File: src/rtl/nn_pkg.sv
// Shared neural-network layer definitions: FSM state encoding, default
// fixed-point format and the requantisation helper used by every dense layer.
// Optional feature macro: DENSE_LAYER_RELU_EN (ReLU before saturation).
package nn_pkg;

  // Default fixed-point format Q(W-FRAC).FRAC
  localparam int W_DEF    = 8;
  localparam int FRAC_DEF = 4;

  // Layer compute sequencer states
  typedef enum logic [2:0] {
    IDLE  = 3'd0,
    LOAD  = 3'd1,
    MAC   = 3'd2,
    WRITE = 3'd3,
    DONE  = 3'd4
  } state_e;

  // Floor-shift the accumulator back to the output format, optionally apply
  // ReLU, then saturate to the signed w-bit range. Works on a 64-bit signed
  // container so any accumulator up to 64 bits can share this one function;
  // the caller truncates the result to w bits, which is lossless after the clamp.
  function automatic logic signed [63:0] requant(input logic signed [63:0] acc,
                                                 input int frac,
                                                 input int w);
    logic signed [63:0] shifted;
    logic signed [63:0] maxVal;
    logic signed [63:0] minVal;
    shifted = acc >>> frac;
`ifdef DENSE_LAYER_RELU_EN
    if (shifted < 64'sd0) shifted = 64'sd0;
`endif
    maxVal = (64'sd1 <<< (w - 1)) - 64'sd1;
    minVal = -(64'sd1 <<< (w - 1));
    if (shifted > maxVal)      return maxVal;
    else if (shifted < minVal) return minVal;
    else                       return shifted;
  endfunction

endpackage

File: src/rtl/mac_unit.sv
// Single signed multiply-accumulate: the accumulator is either loaded with a
// preset (bias) value or has the sign-extended W x W product added to it.
module mac_unit #(
  parameter int W     = 8,
  parameter int ACC_W = 24
) (
  input  logic                    clk,
  input  logic                    rst_n,
  input  logic                    load_i,
  input  logic signed [ACC_W-1:0] loadVal_i,
  input  logic                    en_i,
  input  logic signed [W-1:0]     a_i,
  input  logic signed [W-1:0]     b_i,
  output logic signed [ACC_W-1:0] acc_o
);

  logic signed [2*W-1:0]   product;
  logic signed [ACC_W-1:0] acc_q;
  logic signed [ACC_W-1:0] acc_d;

  assign product = a_i * b_i;

  // Load takes priority; otherwise accumulate the product when enabled
  always_comb begin
    acc_d = acc_q;
    if (load_i)    acc_d = loadVal_i;
    else if (en_i) acc_d = acc_q + ACC_W'(product);
  end

  // Accumulator register, cleared by reset so an aborted run leaves no residue
  always_ff @(posedge clk or negedge rst_n) begin
    if (!rst_n) acc_q <= '0;
    else        acc_q <= acc_d;
  end

  assign acc_o = acc_q;

endmodule

File: src/rtl/dense_layer_mac.sv
// Fully-connected layer compute stage: one time-multiplexed signed MAC walks
// every neuron o and input i, computing requant(sum(w[o][i]*a[i]) + b[o]).
// Inputs are read live and must be held stable by the loaders until done.
// Optional feature macro: DENSE_LAYER_RELU_EN (ReLU in requant).
module dense_layer_mac
  import nn_pkg::*;
#(
  parameter int IN_SIZE  = 1,
  parameter int OUT_SIZE = 8,
  parameter int W        = W_DEF,
  parameter int FRAC     = FRAC_DEF,
  parameter int ACC_W    = 24
) (
  input  logic                         clk,
  input  logic                         rst_n,
  input  logic                         start,
  input  logic [IN_SIZE*W-1:0]         act_in,
  input  logic [IN_SIZE*OUT_SIZE*W-1:0] weights_in,
  input  logic [OUT_SIZE*W-1:0]        bias_in,
  output logic [OUT_SIZE*W-1:0]        data_out,
  output logic                         busy,
  output logic                         done
);

  localparam int I_CW = (IN_SIZE  > 1) ? $clog2(IN_SIZE)  : 1;
  localparam int O_CW = (OUT_SIZE > 1) ? $clog2(OUT_SIZE) : 1;

  // The accumulator must hold the worst-case sum without wrapping
  generate
    if ((ACC_W < 2*W + $clog2(IN_SIZE) + 1) || (ACC_W > 64)) begin : gAccWidthCheck
      $error("dense_layer_mac: ACC_W too small for W/IN_SIZE (or above 64)");
    end
  endgenerate

  state_e                  state_q, state_d;
  logic [O_CW-1:0]         neuronCnt_q, neuronCnt_d;
  logic [I_CW-1:0]         inputCnt_q, inputCnt_d;
  logic [OUT_SIZE*W-1:0]   dataOut_q;
  logic                    accLoad, accEn, writeEn;
  logic                    isLastInput, isLastNeuron;
  logic signed [W-1:0]     actSel, wSel, biasSel;
  logic signed [ACC_W-1:0] biasAcc, acc;
  logic [W-1:0]            result;

  // Operand selection from the live input buses by the current counters
  always_comb begin
    actSel  = act_in[int'(inputCnt_q)*W +: W];
    wSel    = weights_in[(int'(neuronCnt_q)*IN_SIZE + int'(inputCnt_q))*W +: W];
    biasSel = bias_in[int'(neuronCnt_q)*W +: W];
  end

  assign biasAcc      = ACC_W'(biasSel) <<< FRAC;
  assign isLastInput  = (int'(inputCnt_q)  == IN_SIZE - 1);
  assign isLastNeuron = (int'(neuronCnt_q) == OUT_SIZE - 1);
  assign result       = W'(requant(64'(acc), FRAC, W));

  mac_unit #(
    .W     (W),
    .ACC_W (ACC_W)
  ) uMac (
    .clk       (clk),
    .rst_n     (rst_n),
    .load_i    (accLoad),
    .loadVal_i (biasAcc),
    .en_i      (accEn),
    .a_i       (actSel),
    .b_i       (wSel),
    .acc_o     (acc)
  );

  // Sequencer next-state, counter updates and datapath strobes
  always_comb begin
    state_d     = state_q;
    neuronCnt_d = neuronCnt_q;
    inputCnt_d  = inputCnt_q;
    accLoad     = 1'b0;
    accEn       = 1'b0;
    writeEn     = 1'b0;
    case (state_q)
      IDLE: begin
        if (start) begin
          state_d     = LOAD;
          neuronCnt_d = '0;
        end
      end
      LOAD: begin
        accLoad    = 1'b1;
        inputCnt_d = '0;
        state_d    = MAC;
      end
      MAC: begin
        accEn = 1'b1;
        if (isLastInput) begin
          state_d = WRITE;
        end else begin
          inputCnt_d = inputCnt_q + I_CW'(1);
        end
      end
      WRITE: begin
        writeEn = 1'b1;
        if (isLastNeuron) begin
          state_d = DONE;
        end else begin
          neuronCnt_d = neuronCnt_q + O_CW'(1);
          state_d     = LOAD;
        end
      end
      DONE: begin
        if (start) begin
          state_d     = LOAD;
          neuronCnt_d = '0;
        end
      end
      default: state_d = IDLE;
    endcase
  end

  // State and counter registers
  always_ff @(posedge clk or negedge rst_n) begin
    if (!rst_n) begin
      state_q     <= IDLE;
      neuronCnt_q <= '0;
      inputCnt_q  <= '0;
    end else begin
      state_q     <= state_d;
      neuronCnt_q <= neuronCnt_d;
      inputCnt_q  <= inputCnt_d;
    end
  end

  // Result register file, one neuron slot written per WRITE cycle
  always_ff @(posedge clk or negedge rst_n) begin
    if (!rst_n) begin
      dataOut_q <= '0;
    end else if (writeEn) begin
      dataOut_q[int'(neuronCnt_q)*W +: W] <= result;
    end
  end

  assign data_out = dataOut_q;
  assign busy     = (state_q == LOAD) || (state_q == MAC) || (state_q == WRITE);
  assign done     = (state_q == DONE);

endmodule

File: config.mk
export PLATFORM = asap7
export DESIGN_NAME = dense_layer_mac
export DESIGN_NICKNAME = d
export VERILOG_FILES = /design/src/rtl/nn_pkg.sv /design/src/rtl/mac_unit.sv /design/src/rtl/dense_layer_mac.sv
export SDC_FILE = /design/constraint.sdc
export NUM_CORES = 1
export LEC_CHECK = 0
export BUFFER_PORTS_ARGS = -buffer_cell BUFx2_ASAP7_75t_R
export CAP_MARGIN = 5
export CORE_MARGIN = 2
export CORE_UTILIZATION = 50
export CORNER = TC
export CTS_BUF_LIST = BUFx4_ASAP7_75t_R
export DETAILED_ROUTE_END_ITERATION = 12
export PLACE_DENSITY = 0.77
export REMOVE_ABC_BUFFERS = 1
export SYNTH_ARGS = -nofsm -noshare
export SYNTH_HDL_FRONTEND = slang
export SYNTH_HIERARCHICAL = 1
export SYNTH_MINIMUM_KEEP_SIZE = 0
export SYNTH_SLANG_ARGS = --single-unit
File: constraint.sdc
# times in ps, capacitances in fF
create_clock -name clk -period 1130 [get_ports clk]
set_input_delay 226 -clock clk [delete_from_list [all_inputs] [get_ports clk]]
set_output_delay 226 -clock clk [all_outputs]
set_load 2 [all_outputs]
Yosys cells after proc, flatten, opt, wreduce, memory -nomap -nowiden
Cells that the tools add are included.
- $add $sub $neg: 5
- multiply operators: 1
- $lt $le $gt $ge: 2
- eq/ne operators: 8
- shifts and indexed selects: 5
- muxes and demuxes: 17
- reductions and logical operators: 9
- operators with widths (cell ; number):
    $bwmux 64 ; 1
    $shift 8x33->64 const A ; 1
    $shiftx 64x7->8 ; 1
    $shiftx 64x8->8 ; 1
    $shiftx 8x33->64 ; 1
    $mux 24 ; 2
    $neg 6->33 ; 1
    $add 24x16->24 ; 1
    $gt 20x8->1 const B ; 1
    $lt 20x8->1 const B ; 1
    $mul 8x8->16 ; 1
    $mux 8 ; 2
    $mux 3 ; 5
    $pmux 3 s4 ; 1
    $shiftx 8x5->8 ; 1
    $eq 3x1->1 const B ; 2
    $eq 3x2->1 const B ; 2
    $pmux 3 s2 ; 1
    $reduce_bool 2->1 ; 3
    $add 3x1->4 ; 1
    $mux 1 ; 4
    $ne 2x2->1 const B ; 2
    $add 3x1->3 const B ; 1
    $eq 3x3->1 const B ; 1
    other kinds (8) ; 9
- flip-flop bits (word level): 95
- input bits: 139
- output and inout port bits: 66
- word-level logic and storage cells: 52

Depth between registers and ports, before layout
Gate-level depths: netlist of the first run.
- word-level depth: 6
- gate-level depth with buffers: 30
- depth with buffers taken out: 26

Hierarchy
The synthesis of the first run kept the hierarchy.
- modules (own cells, without submodules) (module ; instances ; cells an instance ; area each (um^2) ; seq. area each (um^2)):
    mac_unit ; 1 ; 699 ; 82.537 ; 9.098
    dense_layer_mac ; 1 ; 492 ; 66.266 ; 26.536

Least setup slack after synthesis of the first run
No wires, ideal clock.
- kind: input to register
- start point: in weights_in[52]
- end point: reg uMac.acc_q[22], in the netlist uMac/acc_o[22]
- setup time: 8.7 ps
- data arrival time: 1101.4 ps
- required time: 1121.3 ps
- setup slack: 19.9 ps
- stages on the path: 23
- path buffers: 1
- path through: OR2x2 > OA211x2 > OR4x1 > OA21x2 > BUFx2 > MAJx2 > NAND2x1 > INVx1 > FAx1 > INVx1 > XNOR2x2 > FAx1 > INVx1 > AND2x2 > OA31x2 > OR4x2 > XNOR2x1 > AND3x1 > AO211x2 > AND4x1 > AOI211x1 > AND3x1 > OR3x1
- cells in the longest elaborated chain, start to end: 5
- RTL lines (element ; line ; source):
    from (decl) ; dense_layer_mac.sv:18 ; input logic [IN_SIZE*OUT_SIZE*W-1:0] weights_in,
    $shiftx 64x8->8 ; dense_layer_mac.sv:48 ; wSel = weights_in[(int'(neuronCnt_q)*IN_SIZE + int'(inputCnt_q))*W +: W];
    net wSel[4] ; dense_layer_mac.sv:41 ; logic signed [W-1:0] actSel, wSel, biasSel;
    $mul 8x8->16 ; mac_unit.sv:21 ; assign product = a_i * b_i;
    $add 24x16->24 ; mac_unit.sv:27 ; else if (en_i) acc_d = acc_q + ACC_W'(product);
    $mux 24 ; mac_unit.sv:27 ;
    $mux 24 ; mac_unit.sv:26 ; if (load_i) acc_d = loadVal_i;
    to (signal assigned) ; mac_unit.sv:32 ; if (!rst_n) acc_q <= '0;
    to (signal assigned) ; mac_unit.sv:33 ; else acc_q <= acc_d;
    to (decl) ; mac_unit.sv:18 ; logic signed [ACC_W-1:0] acc_q;
The timed path passes the listed nets, and every way through them passes these cells. The select of a mux whose other input is x is not followed.
A chain may end at the register's enable or synchronous reset.

Final worst setup path of the first run
- start point: in weights_in[17]
- end point: reg uMac.acc_q[22], in the netlist uMac/acc_o[22]
The elaborated chain is that of the path after synthesis.

==> metrics.yaml, run 1 <==
dp_slack_ps: 13.3
wl_m2_mm: 1.27
tightest_slew_ps: 253
final_common_cell: "BUFx2"
fin_nets: 1651
postCtsHoldBufs: 0
fin_crit_ps: 1054
diodes: 0
path_class: "in2reg"
crit_fanout: 18
clock_sinks: 94
ant_nets: 0
drive_gt1_frac: 0.411
slew_violations: 0
worstPathRequired_ps: 1192
drt_iter0_markers: 352
drt_wl_total_mm: 3.41
grt.overflow.total: 0
ys.warnings.count: 33
synth_cells: 1190
syn_area_um2: 149
portBuffers: 204
fp.dieH_um: 21.2
clockBufferDepth: 2
multi_input_comb_area_um2: 97.7
postCtsSetupRepairBufs: 0
wl_m4_um: 363
post_dp_cell_area_um2: 166
num_rows: 63
hold_class: "reg2reg"
finalSetupTns_ps: 0
worst_hold_slack_ps: 56.4
avgSynthCellArea_um2: 0.125
area_growth_pct: 12.9
clkTransAtPathRegs_ps: 28
gp_congestion: 0.574
initial_core_util: 0.509
drc: 0
skew_ps: 5.95
cts_made_buffers: 9
fill_cells: 1552
rsz0062_at_grt: "no"
setup_viol_count_final: 0
ios: 205
wl_per_cell_um: 2.17
final_cell_mix: "203 x BUFx2, 199 x INVx1, 94 x DFFASRHQNx1, 94 x TIEHIx1, 92 x AO21x1"
clkLatencyLatePin_ps: 67
max_freq_mhz: 949
status: "finished clean"
cp.arrival_ps: 1116
cts_root_buf: "BUFx4"
setup_ws_ps: 76.4
vias: 11300
track_usage: 0.0892
maxCapViolations: 0
period_share: 0.932
grt_max_degree: 54
seqCellArea_um2: 35.6
fin_area_um2: 168
cts_tree: "done"
cts_resized: 0
dr.pass1.iters: 4
chipWidth_um: 21.2
cp-end-kind: "register"
hpwl_mm: 2.86
viasPerCell: 7.19
timing_hold_violations_final: 0
cts_max_level: 3
cp-start-kind: "input port"
first_global_vias: 10200
grt_pass1_wl_mm: 5.37
core-area_um2: 292
slew_headroom: 0.210
dieArea_um2: 451
wl_m3_mm: 1.56
-- stage by stage --
step / utilization / cells
CTS: 0.575 / 1572
global route: 0.575 / 1572
global placement: 0.569 / 1556
floorplan: - / 1212
detailed placement: 0.569 / 1556
finish: 0.575 / 1572
-- path summary, 6_finish.rpt --
path,from,endpoint,slack [ps],cells past startpoint
min in group asynchronous,rst_n,data_out[7],169,1
hold reg to reg,data_out[27],data_out[27],56,1
hold / removal,data_out[27],data_out[27],56,1
max in group asynchronous,rst_n,data_out[15],823,2
setup / recovery,weights_in[17],uMac/acc_o[22],76,23
setup reg to reg,neuronCnt_q[0],uMac/acc_o[22],97,22
-- state kept, by name, summed over array words and instances, names as in the netlist --
name	cells
neuronCnt_q	3
uMac/acc_o	24
state_q	3
data_out	64
-- layer usage --
layer / part of all wire / GRT usage
M7: 0 / 0
M6: 0 / 0
M2: 0.37 / 0.216
M3: 0.46 / 0.168
M4: 0.11 / 0.0188
M5: 0.064 / 0.0348
-- layout make-up --
type,count,share of cell area
repair buffers,218,0.0962
flip-flops and latches,94,0.212
multi-input cells,818,0.581
clock buffers,9,0.00547
tie cells,98,0.0255
well taps,126,0.0219
inverters,202,0.0528
clock inverters,7,0.00469
-- critical path, stage by stage --
cell,delay (ps)
BUFx2,15
OR2x2,21
OA211x2,34
OR4x1,36
OA21x2,38
XOR2x2,52
NAND2x1,61
XNOR2x2,53
FAx1,99
INVx1,35
XNOR2x2,45
FAx1,51
INVx1,35
AND2x2,30
OA31x2,25
OR4x2,48
XNOR2x1,21
AND3x1,37
AO211x2,33
AND4x1,32
AOI211x1,26
AND3x1,24
OR3x1,28
Power of run 1 is left out: the tool's default activity adds up to more than one toggle a clock period on the data nets, which glitch-free logic cannot reach.
==> inputs of run 2 (changes only) <==
- CTS_BUF_LIST: BUFx4_ASAP7_75t_R -> BUFx16f_ASAP7_75t_R
- SLEW_MARGIN: default -> 20
==> run 2 against run 1 <==
  * Cell count up 0.13%
  * Global-route usage barely moved
  * Clock-buffer cell count unchanged
  * Clock skew grew 0.35 ps
  * Routed wire length about the same
  * Register-to-register slack got worse by 3 ps
  * Setup slack got worse by 25 ps
  * Final area rose by 1.3%
  * Fmax fell by 2.3%
  * Die area stayed put
  * Utilization up 0.73 points
  * Critical path type unchanged
  * Largest cell class unchanged
==> metrics.yaml, run 2 (synthesis gave the netlist of run 1 again) <==
cts_max_level: 3
vias: 11300
period_share: 0.954
fp.dieH_um: 21.2
skew_ps: 6.31
fin_util: 0.583
tightest_slew_ps: 229
chipWidth_um: 21.2
reg2reg_slack_ps: 94
cp.arrival_ps: 1118
portBuffers: 204
clockBufferDepth: 2
diodes: 0
reg2reg_depth: 22
whs_path_depth: 1
initial_core_util: 0.509
cts_resized: 0
num_rows: 63
grt_max_degree: 54
first_global_vias: 10200
dieArea_um2: 451
ios: 205
wl_per_cell_um: 2.17
ant_nets: 0
cts_tree: "done"
cts_root_buf: "BUFx16f"
track_usage: 0.0894
setup_viol_count_final: 0
cp-end-kind: "register"
viasPerCell: 7.19
postCtsHoldBufs: 0
grt.overflow.total: 0
use_m3: 0.168
cts_made_buffers: 9
fin_cells: 1574
slew_headroom: 0.285
grtUsagem2: 0.215
slew_violations: 0
grt_pass1_wl_mm: 5.38
rsz0062_at_grt: "no"
reg2reg_from: "neuronCnt_q[0]"
dr.pass1.iters: 4
gp_congestion: 0.574
maxCapViolations: 0
wl_m4_um: 394
hpwl_mm: 2.86
clkTransAtPathRegs_ps: 12
status: "finished clean"
drt_iter0_markers: 370
core-area_um2: 292
grtUsagem4: 0.0216
fill_cells: 1539
fin_crit_ps: 1078
drc: 0
postCtsSetupRepairBufs: 0
worstReg2RegEnd: "uMac/acc_o[22]"
largest_reg_flops: 64
fin_nets: 1653
area_growth_pct: 14.4
worstPathRequired_ps: 1169
clkLatencyLatePin_ps: 51
drt_wl_total_mm: 3.42
final_cell_mix: "204 x BUFx2, 199 x INVx1, 94 x DFFASRHQNx1, 94 x TIEHIx1, 92 x AO21x1"
timing_hold_violations_final: 0
clock_sinks: 94
drive_gt1_frac: 0.412
place_inst: 1556
wl_m2_mm: 1.25
grt_busiest_layer: "M2"
cp-start-kind: "input port"
min_from: "data_out[27]"
wl_m3_mm: 1.56
holdPathEnd: "data_out[27]"
max_freq_mhz: 927
crit_fanout: 18
path_class: "in2reg"
hold_class: "reg2reg"
final_common_cell: "BUFx2"
run 2: worst max path at each step:
stage,depth (start not counted),startpoint,end
detailed placement,23,weights_in[17],uMac/acc_o[22]
CTS,23,weights_in[17],uMac/acc_o[22]
floorplan,22,neuronCnt_q[1],uMac/acc_o[22]
global route,23,weights_in[17],uMac/acc_o[22]
finish,23,weights_in[17],uMac/acc_o[22]
global placement,23,weights_in[17],uMac/acc_o[22]
run 2: critical path: stages:
cell and delay [ps]:
BUFx2 15, OR2x2 21, OA211x2 34, OR4x1 36, OA21x2 39, XOR2x2 52
NAND2x1 61, XNOR2x2 53, FAx1 99, INVx1 35, XNOR2x2 45, FAx1 52
INVx1 35, AND2x2 30, OA31x2 25, OR4x2 48, XNOR2x1 21, AND3x1 37
AO211x2 33, AND4x1 32, AOI211x1 26, AND3x1 24, OR3x1 28
run 2: stage by stage:
step / TNS [ps] / setup slack [ps] / hold slack [ps] / cell area (µm²)
3_3_place_gp: 0 / 24.9 / 56.6 / 166
3_5_place_dp: 0 / 13.3 / 57.3 / 166
6_report: 0 / 51.8 / 57.2 / 170
2_1_floorplan: -234 / -62.6 / 55.3 / 146
4_1_cts: 0 / 60.4 / 57.0 / 170
5_1_grt: 0 / 24.8 / 58.1 / 170
run 2: final cells by class:
| type | count | area [µm²] | share of cell area |
|---|---|---|---|
| clock inverter | 7 | 0.787 | 0.00463 |
| tie | 98 | 4.29 | 0.0252 |
| multi-input combinational | 818 | 97.7 | 0.574 |
| inverter | 202 | 8.88 | 0.0522 |
| sequential | 94 | 35.6 | 0.209 |
| timing repair buffer | 220 | 16.3 | 0.0960 |
| clock buffer | 9 | 2.89 | 0.0170 |
| tap | 126 | 3.67 | 0.0216 |
run 2: routing by layer:
metal	up-vias	part of all wire
M1	4164	-
M2	6098	0.37
M3	865	0.46
M4	184	0.12
M5	0	0.064
M6	0	0
M7	-	0
Power of run 2 is left out for the same reason.
==> inputs of run 3 (changes only) <==
- BUFFER_PORTS_ARGS: -buffer_cell BUFx2_ASAP7_75t_R -> default
- DONT_BUFFER_PORTS: default -> 1
- PLACE_DENSITY: 0.77 -> 0.7
==> run 3 against run 2 <==
  * Worst hold slack gained 0.11 ps
  * Fmax grew 2.3%
  * First-iteration DRC count shrank 30%
  * Setup slack gained 25 ps
  * Clock-buffer cell count is the same
  * Non-clock buffer count shrank 201
  * Die area is the same
  * Critical path type unchanged
  * Critical endpoint unchanged
==> metrics.yaml, run 3 (synthesis gave the netlist of run 1 again) <==
skew_ps: 5.14
cts_tree: "done"
status: "finished clean"
rsz0062_at_grt: "no"
drc: 0
final_common_cell: "INVx1"
setup_ws_ps: 76.3
fin_crit_ps: 1054
slew_headroom: 0.293
clkLatencyLatePin_ps: 50
dr.pass1.iters: 4
drt_wl_total_mm: 3.31
vias: 10400
grtUsagem2: 0.197
cp-end-kind: "register"
initial_core_util: 0.509
fp.dieH_um: 21.2
wl_per_cell_um: 2.41
path_class: "in2reg"
clock_sinks: 94
cts_max_level: 3
grt_pass1_wl_mm: 5.16
cts_resized: 0
area_growth_pct: 4.56
grt.overflow.total: 0
num_rows: 63
maxCapViolations: 0
cts_root_buf: "BUFx16f"
grt_busiest_layer: "M2"
final_cell_mix: "199 x INVx1, 94 x DFFASRHQNx1, 94 x TIEHIx1"
grt_max_degree: 95
max_freq_mhz: 949
diodes: 0
hold_class: "reg2reg"
drt_iter0_markers: 259
cp-start-kind: "input port"
cp.arrival_ps: 1094
clkTransAtPathRegs_ps: 12
dp_slack_ps: 23.0
portBuffers: 0
first_global_vias: 9697
worstPathRequired_ps: 1170
slew_violations: 0
dieArea_um2: 451
tightest_slew_ps: 226
clockBufferDepth: 2
fill_cells: 1532
ios: 205
drive_gt1_frac: 0.318
crit_fanout: 11
timing_hold_violations_final: 0
track_usage: 0.0865
setup_viol_count_final: 0
largest_reg_flops: 64
chipWidth_um: 21.2
hpwl_mm: 2.75
core-area_um2: 292
use_m3: 0.167
grtUsagem4: 0.0295
ant_nets: 0
period_share: 0.932
gp_congestion: 0.568
cts_made_buffers: 9
fin_nets: 1452
viasPerCell: 7.59
postCtsSetupRepairBufs: 0
postCtsHoldBufs: 0
-- run 3: cell count changes in the layout (fill, tap and decap cells not counted), sizes merged --
| cell | change |
|---|---|
| BUF | -201 |
-- run 3: worst max-delay path: stages --
cell	delay, ps
OR2x2	19
OA211x2	34
OR4x1	37
OA21x2	34
XOR2x2	47
NAND2x1	59
XNOR2x2	52
FAx1	99
INVx1	35
XNOR2x2	45
FAx1	54
INVx1	37
AND2x2	31
OA31x2	25
OR4x2	48
XNOR2x1	20
AND3x1	37
AO211x2	33
AND4x1	32
AOI211x1	26
AND3x1	24
OR3x1	28
-- run 3: metal layers --
layer  vias to the layer above  wire length, µm
M7                           -                0
M6                           0                0
M5                           2              195
M4                         139              371
M3                         697             1530
M2                        5825             1210
M1                        3756                -
-- run 3: final cells by class --
class	instances	area [µm²]	area share
inverters	202	8.88	0.0571
repair buffers	19	1.71	0.0110
flip-flops and latches	94	35.6	0.229
multi-input cells	818	97.7	0.628
tie cells	98	4.29	0.0276
clock buffers	9	2.89	0.0186
well taps	126	3.67	0.0236
clock inverters	7	0.802	0.00516
-- run 3: through the flow --
| step | util | instances | TNS [ps] | hold slack, ps | instance area (µm²) |
|---|---|---|---|---|---|
| CTS | 0.532 | 1371 | 0 | 57.0 | 155 |
| detailed placement | 0.519 | 1355 | 0 | 57.3 | 152 |
| floorplan | - | 1212 | -234 | 55.3 | 146 |
| finish | 0.532 | 1373 | 0 | 57.3 | 156 |
| global route | 0.532 | 1373 | 0 | 57.7 | 156 |
| global placement | 0.519 | 1355 | 0 | 56.8 | 152 |
-- run 3: path summary, 6_finish.rpt --
check                          startpoint             end  slack [ps]  cells after the start
min in group asynchronous           rst_n     data_out[5]         151                      0
setup reg to reg           neuronCnt_q[0]  uMac/acc_o[23]          87                     23
setup / recovery           weights_in[48]  uMac/acc_o[22]          76                     22
hold reg to reg              data_out[41]    data_out[41]          57                      1
max in group asynchronous           rst_n  uMac/acc_o[20]         944                      0
hold / removal               data_out[41]    data_out[41]          57                      1
Power of run 3 is left out for the same reason.
